$ cat src/rtl/board_io_hub_if.sv
// Pin-side bundle for board_io_hub: raw switch/button/LED pins, debounced levels and IRQ lines.
// The hub takes the slave modport; whoever drives the raw pins and IRQ controls takes master.
interface board_io_hub_if #(
    parameter int N_SW     = 16,
    parameter int N_BTN    = 5,
    parameter int N_LED    = 16,
    parameter int PWM_BITS = 4
);
    logic [N_SW-1:0]     sw_i;
    logic [N_BTN-1:0]    btn_i;
    logic [N_SW-1:0]     sw_o;
    logic [N_BTN-1:0]    btn_o;
    logic [N_BTN-1:0]    btn_rise_o;
    logic [N_BTN-1:0]    irq_mask_i;
    logic [N_BTN-1:0]    irq_ack_i;
    logic [N_BTN-1:0]    irq_pend_o;
    logic                irq_o;
    logic [N_LED-1:0]    led_i;
    logic [PWM_BITS-1:0] led_pwm_i;
    logic [N_LED-1:0]    led_o;

    modport master (
        output sw_i, btn_i, irq_mask_i, irq_ack_i, led_i, led_pwm_i,
        input  sw_o, btn_o, btn_rise_o, irq_pend_o, irq_o, led_o
    );

    modport slave (
        input  sw_i, btn_i, irq_mask_i, irq_ack_i, led_i, led_pwm_i,
        output sw_o, btn_o, btn_rise_o, irq_pend_o, irq_o, led_o
    );
endinterface

$ cat src/rtl/board_io_hub.sv
// Board I/O conditioning: synchronise and debounce switches/buttons, raise sticky maskable
// button interrupts on accepted rising edges, and drive LEDs through a global PWM dimmer.
module board_io_hub #(
    parameter int N_SW         = 16,
    parameter int N_BTN        = 5,
    parameter int N_LED        = 16,
    parameter int DEBOUNCE_CYC = 100000,
    parameter int PWM_BITS     = 4
) (
    input  logic          clk_i,
    input  logic          srst_i,
    board_io_hub_if.slave io
);
    localparam int N_CH  = N_SW + N_BTN;
    localparam int CNT_W = $clog2(DEBOUNCE_CYC);
    localparam logic [CNT_W-1:0] CNT_LAST = CNT_W'(DEBOUNCE_CYC - 1);

    logic [N_CH-1:0]     sync1_q, sync1_d;
    logic [N_CH-1:0]     sync2_q, sync2_d;
    logic [N_CH-1:0]     stable_q, stable_d;
    logic [CNT_W-1:0]    cnt_q [N_CH];
    logic [CNT_W-1:0]    cnt_d [N_CH];
    logic [N_BTN-1:0]    rise_q, rise_d;
    logic [N_BTN-1:0]    pend_q, pend_d;
    logic                irq_q, irq_d;
    logic [PWM_BITS-1:0] pwm_cnt_q, pwm_cnt_d;
    logic [N_LED-1:0]    led_q, led_d;
    logic                led_on;

    // Switches occupy the low channels, buttons the high ones; all share one debouncer array.
    always_comb begin
        sync1_d  = {io.btn_i, io.sw_i};
        sync2_d  = sync1_q;
        stable_d = stable_q;
        for (int i = 0; i < N_CH; i++) begin
            cnt_d[i] = '0;
            if (sync2_q[i] != stable_q[i]) begin
                if (cnt_q[i] == CNT_LAST) begin
                    stable_d[i] = sync2_q[i];
                end else begin
                    cnt_d[i] = cnt_q[i] + CNT_W'(1);
                end
            end
        end
    end

    // irq_o looks at the registered pending bits, so set, ack and mask all reach it a cycle later.
    always_comb begin
        rise_d    = stable_d[N_CH-1:N_SW] & ~stable_q[N_CH-1:N_SW];
        pend_d    = (pend_q & ~io.irq_ack_i) | rise_d;
        irq_d     = |(pend_q & ~io.irq_mask_i);
        pwm_cnt_d = pwm_cnt_q + PWM_BITS'(1);
        led_on    = (pwm_cnt_q < io.led_pwm_i) || (io.led_pwm_i == '1);
        led_d     = io.led_i & {N_LED{led_on}};
    end

    always_ff @(posedge clk_i) begin
        sync1_q <= sync1_d;
        sync2_q <= sync2_d;
        if (srst_i) begin
            stable_q  <= '0;
            cnt_q     <= '{default: '0};
            rise_q    <= '0;
            pend_q    <= '0;
            irq_q     <= 1'b0;
            pwm_cnt_q <= '0;
            led_q     <= '0;
        end else begin
            stable_q  <= stable_d;
            cnt_q     <= cnt_d;
            rise_q    <= rise_d;
            pend_q    <= pend_d;
            irq_q     <= irq_d;
            pwm_cnt_q <= pwm_cnt_d;
            led_q     <= led_d;
        end
    end

    assign io.sw_o       = stable_q[N_SW-1:0];
    assign io.btn_o      = stable_q[N_CH-1:N_SW];
    assign io.btn_rise_o = rise_q;
    assign io.irq_pend_o = pend_q;
    assign io.irq_o      = irq_q;
    assign io.led_o      = led_q;
endmodule

$ cat src/flat_wrapper.sv
// flat-port wrapper written by rule: the top's interface ports become plain ports
module board_io_hub_flat 
#(
    parameter int N_SW         = 16,
    parameter int N_BTN        = 5,
    parameter int N_LED        = 16,
    parameter int DEBOUNCE_CYC = 100000,
    parameter int PWM_BITS     = 4
)
  (clk_i, srst_i, io_sw_i, io_btn_i, io_irq_mask_i, io_irq_ack_i, io_led_i, io_led_pwm_i, io_sw_o, io_btn_o, io_btn_rise_o, io_irq_pend_o, io_irq_o, io_led_o);
  board_io_hub_if #(.N_SW(N_SW), .N_BTN(N_BTN), .N_LED(N_LED), .PWM_BITS(PWM_BITS)) io_i ();
  input  logic clk_i;
  input  logic srst_i;
  input wire logic [$bits(io_i.sw_i)-1:0] io_sw_i;
  input wire logic [$bits(io_i.btn_i)-1:0] io_btn_i;
  input wire logic [$bits(io_i.irq_mask_i)-1:0] io_irq_mask_i;
  input wire logic [$bits(io_i.irq_ack_i)-1:0] io_irq_ack_i;
  input wire logic [$bits(io_i.led_i)-1:0] io_led_i;
  input wire logic [$bits(io_i.led_pwm_i)-1:0] io_led_pwm_i;
  output wire logic [$bits(io_i.sw_o)-1:0] io_sw_o;
  output wire logic [$bits(io_i.btn_o)-1:0] io_btn_o;
  output wire logic [$bits(io_i.btn_rise_o)-1:0] io_btn_rise_o;
  output wire logic [$bits(io_i.irq_pend_o)-1:0] io_irq_pend_o;
  output wire logic [$bits(io_i.irq_o)-1:0] io_irq_o;
  output wire logic [$bits(io_i.led_o)-1:0] io_led_o;
  assign io_i.sw_i = io_sw_i;
  assign io_i.btn_i = io_btn_i;
  assign io_i.irq_mask_i = io_irq_mask_i;
  assign io_i.irq_ack_i = io_irq_ack_i;
  assign io_i.led_i = io_led_i;
  assign io_i.led_pwm_i = io_led_pwm_i;
  assign io_sw_o = io_i.sw_o;
  assign io_btn_o = io_i.btn_o;
  assign io_btn_rise_o = io_i.btn_rise_o;
  assign io_irq_pend_o = io_i.irq_pend_o;
  assign io_irq_o = io_i.irq_o;
  assign io_led_o = io_i.led_o;
  board_io_hub #(.N_SW(N_SW), .N_BTN(N_BTN), .N_LED(N_LED), .DEBOUNCE_CYC(DEBOUNCE_CYC), .PWM_BITS(PWM_BITS)) u_core (.clk_i(clk_i), .srst_i(srst_i), .io(io_i));
endmodule
$ cat config.mk
export PLATFORM = ihp-sg13g2
export DESIGN_NAME = board_io_hub_flat
export DESIGN_NICKNAME = d
export VERILOG_FILES = /design/src/rtl/board_io_hub_if.sv /design/src/rtl/board_io_hub.sv /design/src/flat_wrapper.sv
export SDC_FILE = /design/constraint.sdc
export NUM_CORES = 1
export LEC_CHECK = 0
export BUFFER_PORTS_ARGS = -buffer_cell sg13g2_buf_2
export CAP_MARGIN = 10
export CORE_ASPECT_RATIO = 1.1
export CORE_MARGIN = 24
export CORE_UTILIZATION = 45
export CTS_CLUSTER_DIAMETER = 120
export DETAILED_ROUTE_END_ITERATION = 6
export PLACE_DENSITY = 0.65
export SLEW_MARGIN = 15
export SYNTH_ARGS = -nofsm -noshare
export SYNTH_HDL_FRONTEND = slang
export SYNTH_SLANG_ARGS = --single-unit
$ cat constraint.sdc
create_clock -name clk_i -period 1.1 [get_ports clk_i]
set_clock_uncertainty 0.05 [all_clocks]
set_input_delay 0 -clock clk_i [delete_from_list [all_inputs] [get_ports clk_i]]
set_output_delay 0 -clock clk_i [all_outputs]
set_load 0.05 [all_outputs]
==> run_results.csv, run 1 <==
group,metric,value,unit
clocking,clk_path_buf_depth,3,
pwr,ir_drop,13200,uV
route,wire_per_inst,20.1,um
floorplanning,pin_count,101,
cells_and_area,final-seq-area,0.0222,mm2
synth,yosys.area.top_type,"dfrbpq_1",
clocking,clk_latency,0.32,ns
timing,fin_tns_setup,-0.416,ns
cells_and_area,layout_common_cells,"tiehi, buf_1, dfrbpq_1, xnor2_1, buf_2",
synth,synth_seq_cells,451,
timing,worst_slack,-0.0610,ns
grt,grt_max_degree,17,
floorplanning,initial_core_util,45.9,%
floorplanning,die_h,372,um
critical_path,crit_slowest_cell,"mux2_1",
route,drt_pre_antenna_iters,5,
timing,post-route-period-util,106,%
cells_and_area,drive_gt1_share,22.5,%
clocking,cts.sinks,451,
grt,grt_remaining_overflow,0,
critical_path,cp_num_buf_inv,1,
route,drc_errors,0,
synth,syn_area,0.0428,mm2
critical_path,critPathKind,"register to register",
cells_and_area,nets,3398,
synth,ys_warn_count,1,
grt,antenna_found_initial,0,
pwr,seqPwrFrac,57.1,%
timing,tightest_slew,0.265,ns
timing,slew_violations,0,
cells_and_area,fillers,4699,
critical_path,crit_required,1.23,ns
synth,synth.distinct_cells,33,
critical_path,crit_fanout,2,
critical_path,critPathMaxStageDelay,0.22,ns
synth,ys_top_cells_by_area,"dfrbpq_1, xnor2_1, nor3_1",
timing,finalSetupViolCount,23,
timing,fmax,861,MHz
timing,grt_setup_unrepaired,"true",
clocking,path_clk_slew,0.02,ns
clocking,tritoncts,"done",
critical_path,worst-r2r-setup-slack,-0.06,ns
cells_and_area,multi_input_area,0.0182,mm2
synth,seq_area_frac_synth,51.6,%
place,port_buffers,100,
route,via_per_inst,5.24,
clocking,cts_root_buf,"buf_16",
grt,grt_pass1_wl,106,mm
critical_path,cpMostUsedCell,"nor4_2",
critical_path,crit_path_end_kind,"register",
critical_path,critPathLaunchType,"register",
timing,fanout_violations,1,
route,routed_wl,67.3,mm
floorplanning,num_rows,84,
clocking,cts_max_level,4,
clocking,numCtsBuffers,74,
place,hpwl,46.1,mm
floorplanning,die-area,0.127,mm2
pwr,power_density,716,mW/mm2
pwr,clock_power_share,40.3,%
synth,yosysTopAreaCellShare,51.6,%
route,antenna_left,0,
pwr,combPwrFrac,2.6,%
route,vias,17570,
grt,track_usage,6.57,%
synth,netlist_instances,2472,
floorplanning,die_x,342,um
min_path,min_path_type,"primary input to register",
cells_and_area,syn2layout_area_growth,28.2,%
synth,synthesis.area_per_instance,17.3,um2
place,gp_congestion,0.543,
critical_path,cp_top_family,"simple AND/OR/NAND/NOR gates",
pwr,power.share.switching,14.5,%
pwr,total_power,39.3,mW
pwr,p_sw,5.72,mW
synth,ys.flop_type,"dfrbpq_1",
run_status,violations,"fanout limit, setup timing",
timing,hold_violations,0,
cells_and_area,n_antenna_cell,0,
critical_path,arrival,1.29,ns
grt,grt_pass1_vias,17885,
critical_path,cp_cell_sequence,"nand4_1 > buf_4 > nor4_2 > mux2_1 > nor4_2",
cells_and_area,final_common_cell,"tiehi",
flow_run,max-cap-violations,0,
timing,period_minus_slack,1.16,ns
run_status,status,"finished with violations",
floorplanning,taps,0,
floorplanning,coreArea,0.0933,mm2
pwr,p_int,33.6,mW
timing,slew-limit-headroom,89.4,%
pwr,leakagePower,2740,nW
route,drt_iter0_drc,810,
-- registers in the layout, indices dropped and copies added, names as in the netlist --
| name | cells |
|---|---|
| u_core.io.led_o | 16 |
| u_core.io.irq_pend_o | 5 |
| u_core.pwm_cnt_q | 4 |
| u_core.stable_q | 21 |
| u_core.io.irq_o | 1 |
| u_core.cnt_q | 357 |
| u_core.io.btn_rise_o | 5 |
| u_core.sync2_q | 21 |
| u_core.sync1_q | 21 |
-- cell type report --
type,instances,share of cell area [%]
Sequential cell,451,40.4
Inverter,96,0.951
Clock buffer,82,6.77
Multi-Input combinational cell,1534,33.2
Timing Repair Buffer,737,12.7
Tie cell,451,5.96
-- kinds of logic after synthesis --
logic type | Yosys count | synth area share, %
AO/OA/AOI/OAI | 51 | 1.19
XOR/XNOR | 335 | 11.3
buffers and inverters | 486 | 10.7
flip-flops | 451 | 51.6
multiplexers | 30 | 1.27
other | 1 | 0.0169
AND/OR/NAND/NOR | 1118 | 23.9
-- cell usage after synthesis (all sizes together) (2+ instances only) --
| master | count |
|---|---|
| a21o | 11 |
| a21oi | 15 |
| a22oi | 2 |
| and2 | 53 |
| and3 | 9 |
| and4 | 39 |
| buf | 390 |
| dfrbpq | 451 |
| inv | 96 |
| mux2 | 30 |
| nand2 | 96 |
| nand2b | 11 |
| nand3 | 90 |
| nand3b | 3 |
| nand4 | 114 |
| nor2 | 293 |
| nor2b | 50 |
| nor3 | 228 |
| nor4 | 117 |
| o21ai | 22 |
| or2 | 7 |
| or3 | 4 |
| or4 | 4 |
| xnor2 | 241 |
| xor2 | 94 |
-- power groups by stage --
stage / combinational (mW) / clock (mW) / sequential (mW)
floorplan: 0.656 / 0 / 22.6
global placement: 0.793 / 0 / 22.6
detailed placement: 0.808 / 0 / 22.6
CTS: 0.935 / 16.1 / 22.5
global route: 1.14 / 16.7 / 22.5
finish: 1.02 / 15.8 / 22.5
-- metal layers --
metal | share of wire, % | GRT usage (%) | routed length [um] | vias up
Metal1 | - | - | - | 9734
Metal2 | 58 | 16.8 | 39100 | 7641
Metal3 | 40 | 10.1 | 27200 | 195
Metal4 | 1.5 | 0.0167 | 995 | 0
Metal5 | 0 | 0 | 0 | -
-- per-stage QoR --
| step | area [um2] | util, % | setup slack [ns] | instances | hold WS, ns |
|---|---|---|---|---|---|
| detailed placement | 47500 | 50.9 | -0.0771 | 3088 | 0.0414 |
| global placement | 47500 | 50.9 | -0.0379 | 3088 | 0.0410 |
| CTS | 52700 | 56.5 | -0.0473 | 3248 | 0.0304 |
| finish | 54900 | 58.9 | -0.0610 | 3351 | 0.0927 |
| floorplan | 47300 | - | -0.0807 | 2922 | -0.0178 |
| global route | 54900 | 58.9 | -0.137 | 3351 | 0.0375 |
-- worst reg2reg max path: cells and delay by family, from the launching register on --
family	cells	stage delay (ns)
simple gates	3	0.43
mux	1	0.22
flops	1	0.19
buf+inv	1	0.14
-- final timing paths --
kind | startpoint | end | cells after the start
setup reg to reg | u_core.cnt_q[156]$_SDFF_PP0_ | u_core.cnt_q[169]$_SDFF_PP0_ | 5
hold reg to reg | u_core.sync1_q[17]$_DFF_P_ | u_core.sync2_q[17]$_DFF_P_ | 0
setup / recovery | u_core.cnt_q[156]$_SDFF_PP0_ | u_core.cnt_q[169]$_SDFF_PP0_ | 5
hold / removal | io_sw_i[7] | u_core.sync1_q[7]$_DFF_P_ | 2
-- what timing repair did --
| item | in CTS | in global routing |
|---|---|---|
| setup buffers | 28 | 105 |
| gates resized for setup | 84 | 300 |
| endpoints found under the hold margin | 46 | 1 |
| hold buffers | 51 | 2 |
| endpoints found under the setup margin | 121 | 347 |
| pin swaps | 44 | 252 |
| gates cloned | 0 | 0 |
No activity file was read; power rests on OpenSTA's default activity.
==> run 2: changes to the inputs <==
Settings changed: MAX_ROUTING_LAYER set to Metal4.
==> run 2 against run 1 <==
The run still ends with fanout limit, setup timing unresolved. Core utilization hardly changed. Via count about the same. Clock-buffer cell count unchanged. Non-clock buffer count fell by 1. Cell area barely moved. Combinational power about the same. First-iteration DRC count down 6.3%. Die area did not move. Wire length grew 0.12%. Register-to-register slack about the same. Hold slack hardly changed. Critical path type unchanged.
==> run_results.csv, run 2 (synthesis results as in run 1) <==
group,metric,value,unit
critical_path,crit_fanout,2,
clocking,clk_path_buf_depth,3,
route,via_per_inst,5.24,
grt,grt_max_degree,17,
cells_and_area,final_common_cell,"tiehi",
timing,finalSetupViolCount,30,
critical_path,r2r.worst_path.cells,5,
timing,worst_slack,-0.0634,ns
timing,period_minus_slack,1.16,ns
cells_and_area,drive_gt1_share,22.6,%
min_path,min_path_type,"primary input to register",
timing,fanout_violations,1,
floorplanning,coreArea,0.0933,mm2
grt,track_usage,9.08,%
critical_path,arrival,1.29,ns
floorplanning,num_rows,84,
cells_and_area,layout_common_cells,"tiehi, buf_1, dfrbpq_1, xnor2_1, buf_2",
route,wire_per_inst,20.1,um
route,antenna_left,0,
cells_and_area,top_register,"u_core.cnt_q",
clocking,cts.sinks,451,
timing,grt_setup_unrepaired,"true",
grt,grt_pass1_vias,18011,
cells_and_area,largest_reg_flops,357,
pwr,total_power,39.3,mW
floorplanning,die_h,372,um
critical_path,critPathLaunchType,"register",
critical_path,crit_required,1.23,ns
cells_and_area,syn2layout_area_growth,28.2,%
route,drc_errors,0,
timing,fmax,860,MHz
cells_and_area,finalNonFillerCells,3350,
clocking,tritoncts,"done",
clocking,path_clk_slew,0.02,ns
timing,slew_violations,0,
timing,post-route-period-util,106,%
clocking,cts_max_level,4,
grt,grt_pass1_wl,106,mm
place,port_buffers,100,
floorplanning,die_x,342,um
timing,hold_ws,0.0927,ns
route,drt_pre_antenna_iters,4,
flow_run,max-cap-violations,0,
floorplanning,die-area,0.127,mm2
timing,fin_tns_setup,-0.480,ns
place,gp_congestion,0.677,
timing,hold_violations,0,
cells_and_area,n_antenna_cell,0,
pwr,ir_drop,13200,uV
place,hpwl,46.1,mm
critical_path,critPathKind,"register to register",
floorplanning,initial_core_util,45.9,%
clocking,numCtsBuffers,74,
cells_and_area,nets,3397,
timing,tightest_slew,0.264,ns
grt,antenna_found_initial,0,
timing,slew-limit-headroom,89.5,%
run_status,violations,"fanout limit, setup timing",
pwr,power_density,716,mW/mm2
cells_and_area,final_area,0.0549,mm2
floorplanning,taps,0,
place,place_inst,3088,
place,place_area,0.0475,mm2
clocking,clk_latency,0.32,ns
floorplanning,pin_count,101,
route,routed_wl,67.4,mm
run_status,status,"finished with violations",
clocking,cts_root_buf,"buf_16",
critical_path,crit_path_end_kind,"register",
route,drt_iter0_drc,759,
pwr,leakagePower,2740,nW
min_path,hold-path-cell-count,2,
route,vias,17569,
grt,grt_remaining_overflow,0,
-- run 2: cell count changes in the layout (fill, tap and decap cells not counted), sizes merged --
cell	change
buf	-1
-- run 2: cell type report --
cell class	instances	area (um2)
Fill cell	4697	38300
Timing Repair Buffer	736	6980
Clock buffer	82	3720
Tie cell	451	3270
Sequential cell	451	22200
Multi-Input combinational cell	1534	18200
Inverter	96	523
-- run 2: where the power goes --
group / switching, mW / internal [mW]
logic: 0.631 / 0.391
registers: 0.0658 / 22.4
clock network: 5.02 / 10.8
total: 5.71 / 33.6
-- run 2: per-layer routing --
metal	vias up	wire length, um	global-route usage [%]
Metal5	-	0	-
Metal4	0	942	0.0167
Metal3	205	27300	10.1
Metal2	7634	39200	16.8
Metal1	9730	-	-
-- run 2: repair_timing --
action                                 CTS  global route
hold buffers                            51             2
setup endpoints to repair              121           346
setup buffers                           28           104
endpoints found under the hold margin   46             1
pin swaps                               44           252
resized for setup                       84           302
-- run 2: critical path, cell delays in order, from the launching register on --
cell and delay, ns:
dfrbpq_2 0.19, nand4_1 0.18, buf_4 0.14, nor4_2 0.16, mux2_1 0.21, nor4_2 0.09
-- run 2: final timing paths --
kind                            slack (ns)                      endpoint                          from
worst max-delay path                 -0.06  u_core.cnt_q[169]$_SDFF_PP0_  u_core.cnt_q[156]$_SDFF_PP0_
worst min register to register        0.14    u_core.sync2_q[17]$_DFF_P_    u_core.sync1_q[17]$_DFF_P_
worst max register to register       -0.06  u_core.cnt_q[169]$_SDFF_PP0_  u_core.cnt_q[156]$_SDFF_PP0_
worst min-delay path                  0.09     u_core.sync1_q[7]$_DFF_P_                    io_sw_i[7]
-- run 2: stage by stage --
stage | util, % | setup slack, ns
final | 58.9 | -0.0634
after global routing | 58.9 | -0.137
after CTS | 56.5 | -0.0473
after detailed placement | 50.9 | -0.0771
after global placement | 50.9 | -0.0379
after floorplan | - | -0.0807
==> run 3: changes to the inputs <==
Settings changed: PLACE_DENSITY 0.65 to 0.69.
==> run 3 against run 2 <==
The flow still finishes with violations (fanout limit, setup timing). Maximum frequency is 0.62% higher. Cell area hardly changed. Wire length is 0.94% higher. Total power is 0.23% lower. Critical path type unchanged. Critical endpoint is now u_core.stable_q[6]$_SDFFE_PP0P_.
==> run_results.csv, run 3 (synthesis results as in run 1) <==
group,metric,value,unit
run_status,status,"finished with violations",
pwr,leakagePower,2760,nW
critical_path,cp_top_family,"simple AND/OR/NAND/NOR gates",
critical_path,cpMostUsedCell,"buf_1",
critical_path,r2r.worst_path.cells,7,
cells_and_area,n_antenna_cell,0,
pwr,p_sw,5.74,mW
cells_and_area,syn2layout_area_growth,28.1,%
floorplanning,die_x,342,um
floorplanning,coreArea,0.0933,mm2
cells_and_area,top_register,"u_core.cnt_q",
cells_and_area,drive_gt1_share,23.5,%
floorplanning,pin_count,101,
timing,finalSetupViolCount,56,
critical_path,critPathLaunchType,"register",
place,place_area,0.0475,mm2
route,via_per_inst,5.31,
clocking,clk_path_buf_depth,3,
timing,grt_setup_unrepaired,"true",
timing,post-route-period-util,105,%
timing,fin_tns_setup,-0.772,ns
cells_and_area,largest_reg_flops,357,
pwr,seqPwrFrac,57.3,%
timing,tightest_slew,0.280,ns
critical_path,crit_slowest_cell,"dfrbpq_2",
min_path,hold_start,"srst_i",
critical_path,cp_cell_sequence,"and4_1 > nand4_1 > buf_1 > buf_1 > buf_1 > nor2_1 > mux2_1",
cells_and_area,final_common_cell,"tiehi",
timing,slew_violations,0,
pwr,clock_power_share,40.1,%
cells_and_area,fillers,4625,
clocking,clk_latency,0.32,ns
pwr,power.share.switching,14.6,%
grt,grt_pass1_vias,18023,
timing,worst_slack,-0.0562,ns
critical_path,arrival,1.31,ns
clocking,numCtsBuffers,74,
min_path,min_path_type,"primary input to register",
clocking,cts.sinks,451,
flow_run,max-cap-violations,0,
route,routed_wl,68.0,mm
route,drt_iter0_drc,787,
pwr,combPwrFrac,2.6,%
floorplanning,taps,0,
floorplanning,num_rows,84,
pwr,power_density,715,mW/mm2
run_status,violations,"fanout limit, setup timing",
timing,fanout_violations,1,
clocking,cts_max_level,4,
critical_path,cp_num_buf_inv,3,
min_path,holdPathEnd,"u_core.io.btn_rise_o[0]$_SDFF_PP0_",
timing,period_minus_slack,1.16,ns
timing,hold_ws,0.0386,ns
route,wire_per_inst,20.4,um
cells_and_area,final_area,0.0549,mm2
timing,hold_violations,0,
place,place_inst,3080,
critical_path,crit_required,1.26,ns
critical_path,reg2reg_from,"u_core.cnt_q[241]$_SDFF_PP0_",
place,hpwl,46.6,mm
grt,track_usage,9.23,%
grt,antenna_found_initial,0,
cells_and_area,final_util,58.9,%
place,preCtsSetupSlack,-0.0709,ns
grt,grt_pass1_wl,107,mm
critical_path,startpoint,"u_core.cnt_q[241]$_SDFF_PP0_",
place,port_buffers,100,
floorplanning,initial_core_util,45.9,%
critical_path,worst-r2r-setup-slack,-0.06,ns
place,gp_congestion,0.673,
grt,grt_remaining_overflow,0,
pwr,p_int,33.5,mW
grt,grt_max_degree,17,
route,drt_pre_antenna_iters,5,
route,vias,17682,
pwr,ir_drop,12300,uV
route,drc_errors,0,
timing,slew-limit-headroom,88.8,%
critical_path,path_depth,7,
critical_path,critPathKind,"register to register",
timing,fmax,865,MHz
clocking,path_clk_slew,0.02,ns
floorplanning,die-area,0.127,mm2
cells_and_area,finalNonFillerCells,3332,
critical_path,critPathMaxStageDelay,0.19,ns
critical_path,worst_r2r_endpoint,"u_core.stable_q[6]$_SDFFE_PP0P_",
route,antenna_left,0,
floorplanning,die_h,372,um
cells_and_area,layout_common_cells,"tiehi, buf_1, dfrbpq_1, xnor2_1, buf_2",
critical_path,crit_path_end_kind,"register",
cells_and_area,nets,3378,
pwr,total_power,39.2,mW
clocking,cts_root_buf,"buf_16",
min_path,hold-path-cell-count,4,
clocking,tritoncts,"done",
critical_path,crit_fanout,3,
==> run 3: cell types whose count changed in the layout (fill, tap and decap cells not counted), sizes merged <==
| cell | previous run | this run |
|---|---|---|
| inv | 96 | 98 |
| dlygate4sd3 | 52 | 50 |
| buf | 766 | 748 |
==> run 3: tightest hold or removal path: stages <==
cell and delay [ns]:
buf_2 0.12, buf_8 0.12, buf_8 0.08, nor3_1 0.04
==> run 3: worst max path at each step <==
stage                                 endpoint
3_5_place_dp      u_core.cnt_q[200]$_SDFF_PP0_
6_report       u_core.stable_q[6]$_SDFFE_PP0P_
3_3_place_gp      u_core.cnt_q[181]$_SDFF_PP0_
4_1_cts           u_core.cnt_q[239]$_SDFF_PP0_
2_1_floorplan     u_core.cnt_q[353]$_SDFF_PP0_
5_1_grt            u_core.cnt_q[81]$_SDFF_PP0_
==> run 3: repair_timing <==
action                                  in CTS  in global routing
resized for setup                           79                326
hold endpoints to repair                    43                  0
endpoints found under the setup margin     161                341
pin swaps                                   59                245
setup buffers                               34                 95
hold buffers                                50                  0
==> run 3: power groups by stage <==
stage | logic [mW] | registers (mW) | clock network [mW]
floorplan | 0.656 | 22.6 | 0
finish | 1.03 | 22.5 | 15.7
global placement | 0.800 | 22.6 | 0
detailed placement | 0.819 | 22.6 | 0
CTS | 0.946 | 22.5 | 16.0
global route | 1.14 | 22.5 | 16.6
==> run 3: layer usage <==
metal	routed length, um	GRT usage (%)	vias up
Metal5	0	-	-
Metal4	1160	0	0
Metal3	27500	10.2	248
Metal2	39300	17.3	7731
Metal1	-	-	9703
==> run 3: area by class of cell <==
cell class	count	area [um2]	area share, %
clock inverters	2	16.3	0.0297
tie cells	451	3270	5.96
inverters	96	523	0.952
multi-input cells	1534	18300	33.3
flip-flops and latches	451	22200	40.5
repair buffers	717	6910	12.6
clock buffers	81	3670	6.69
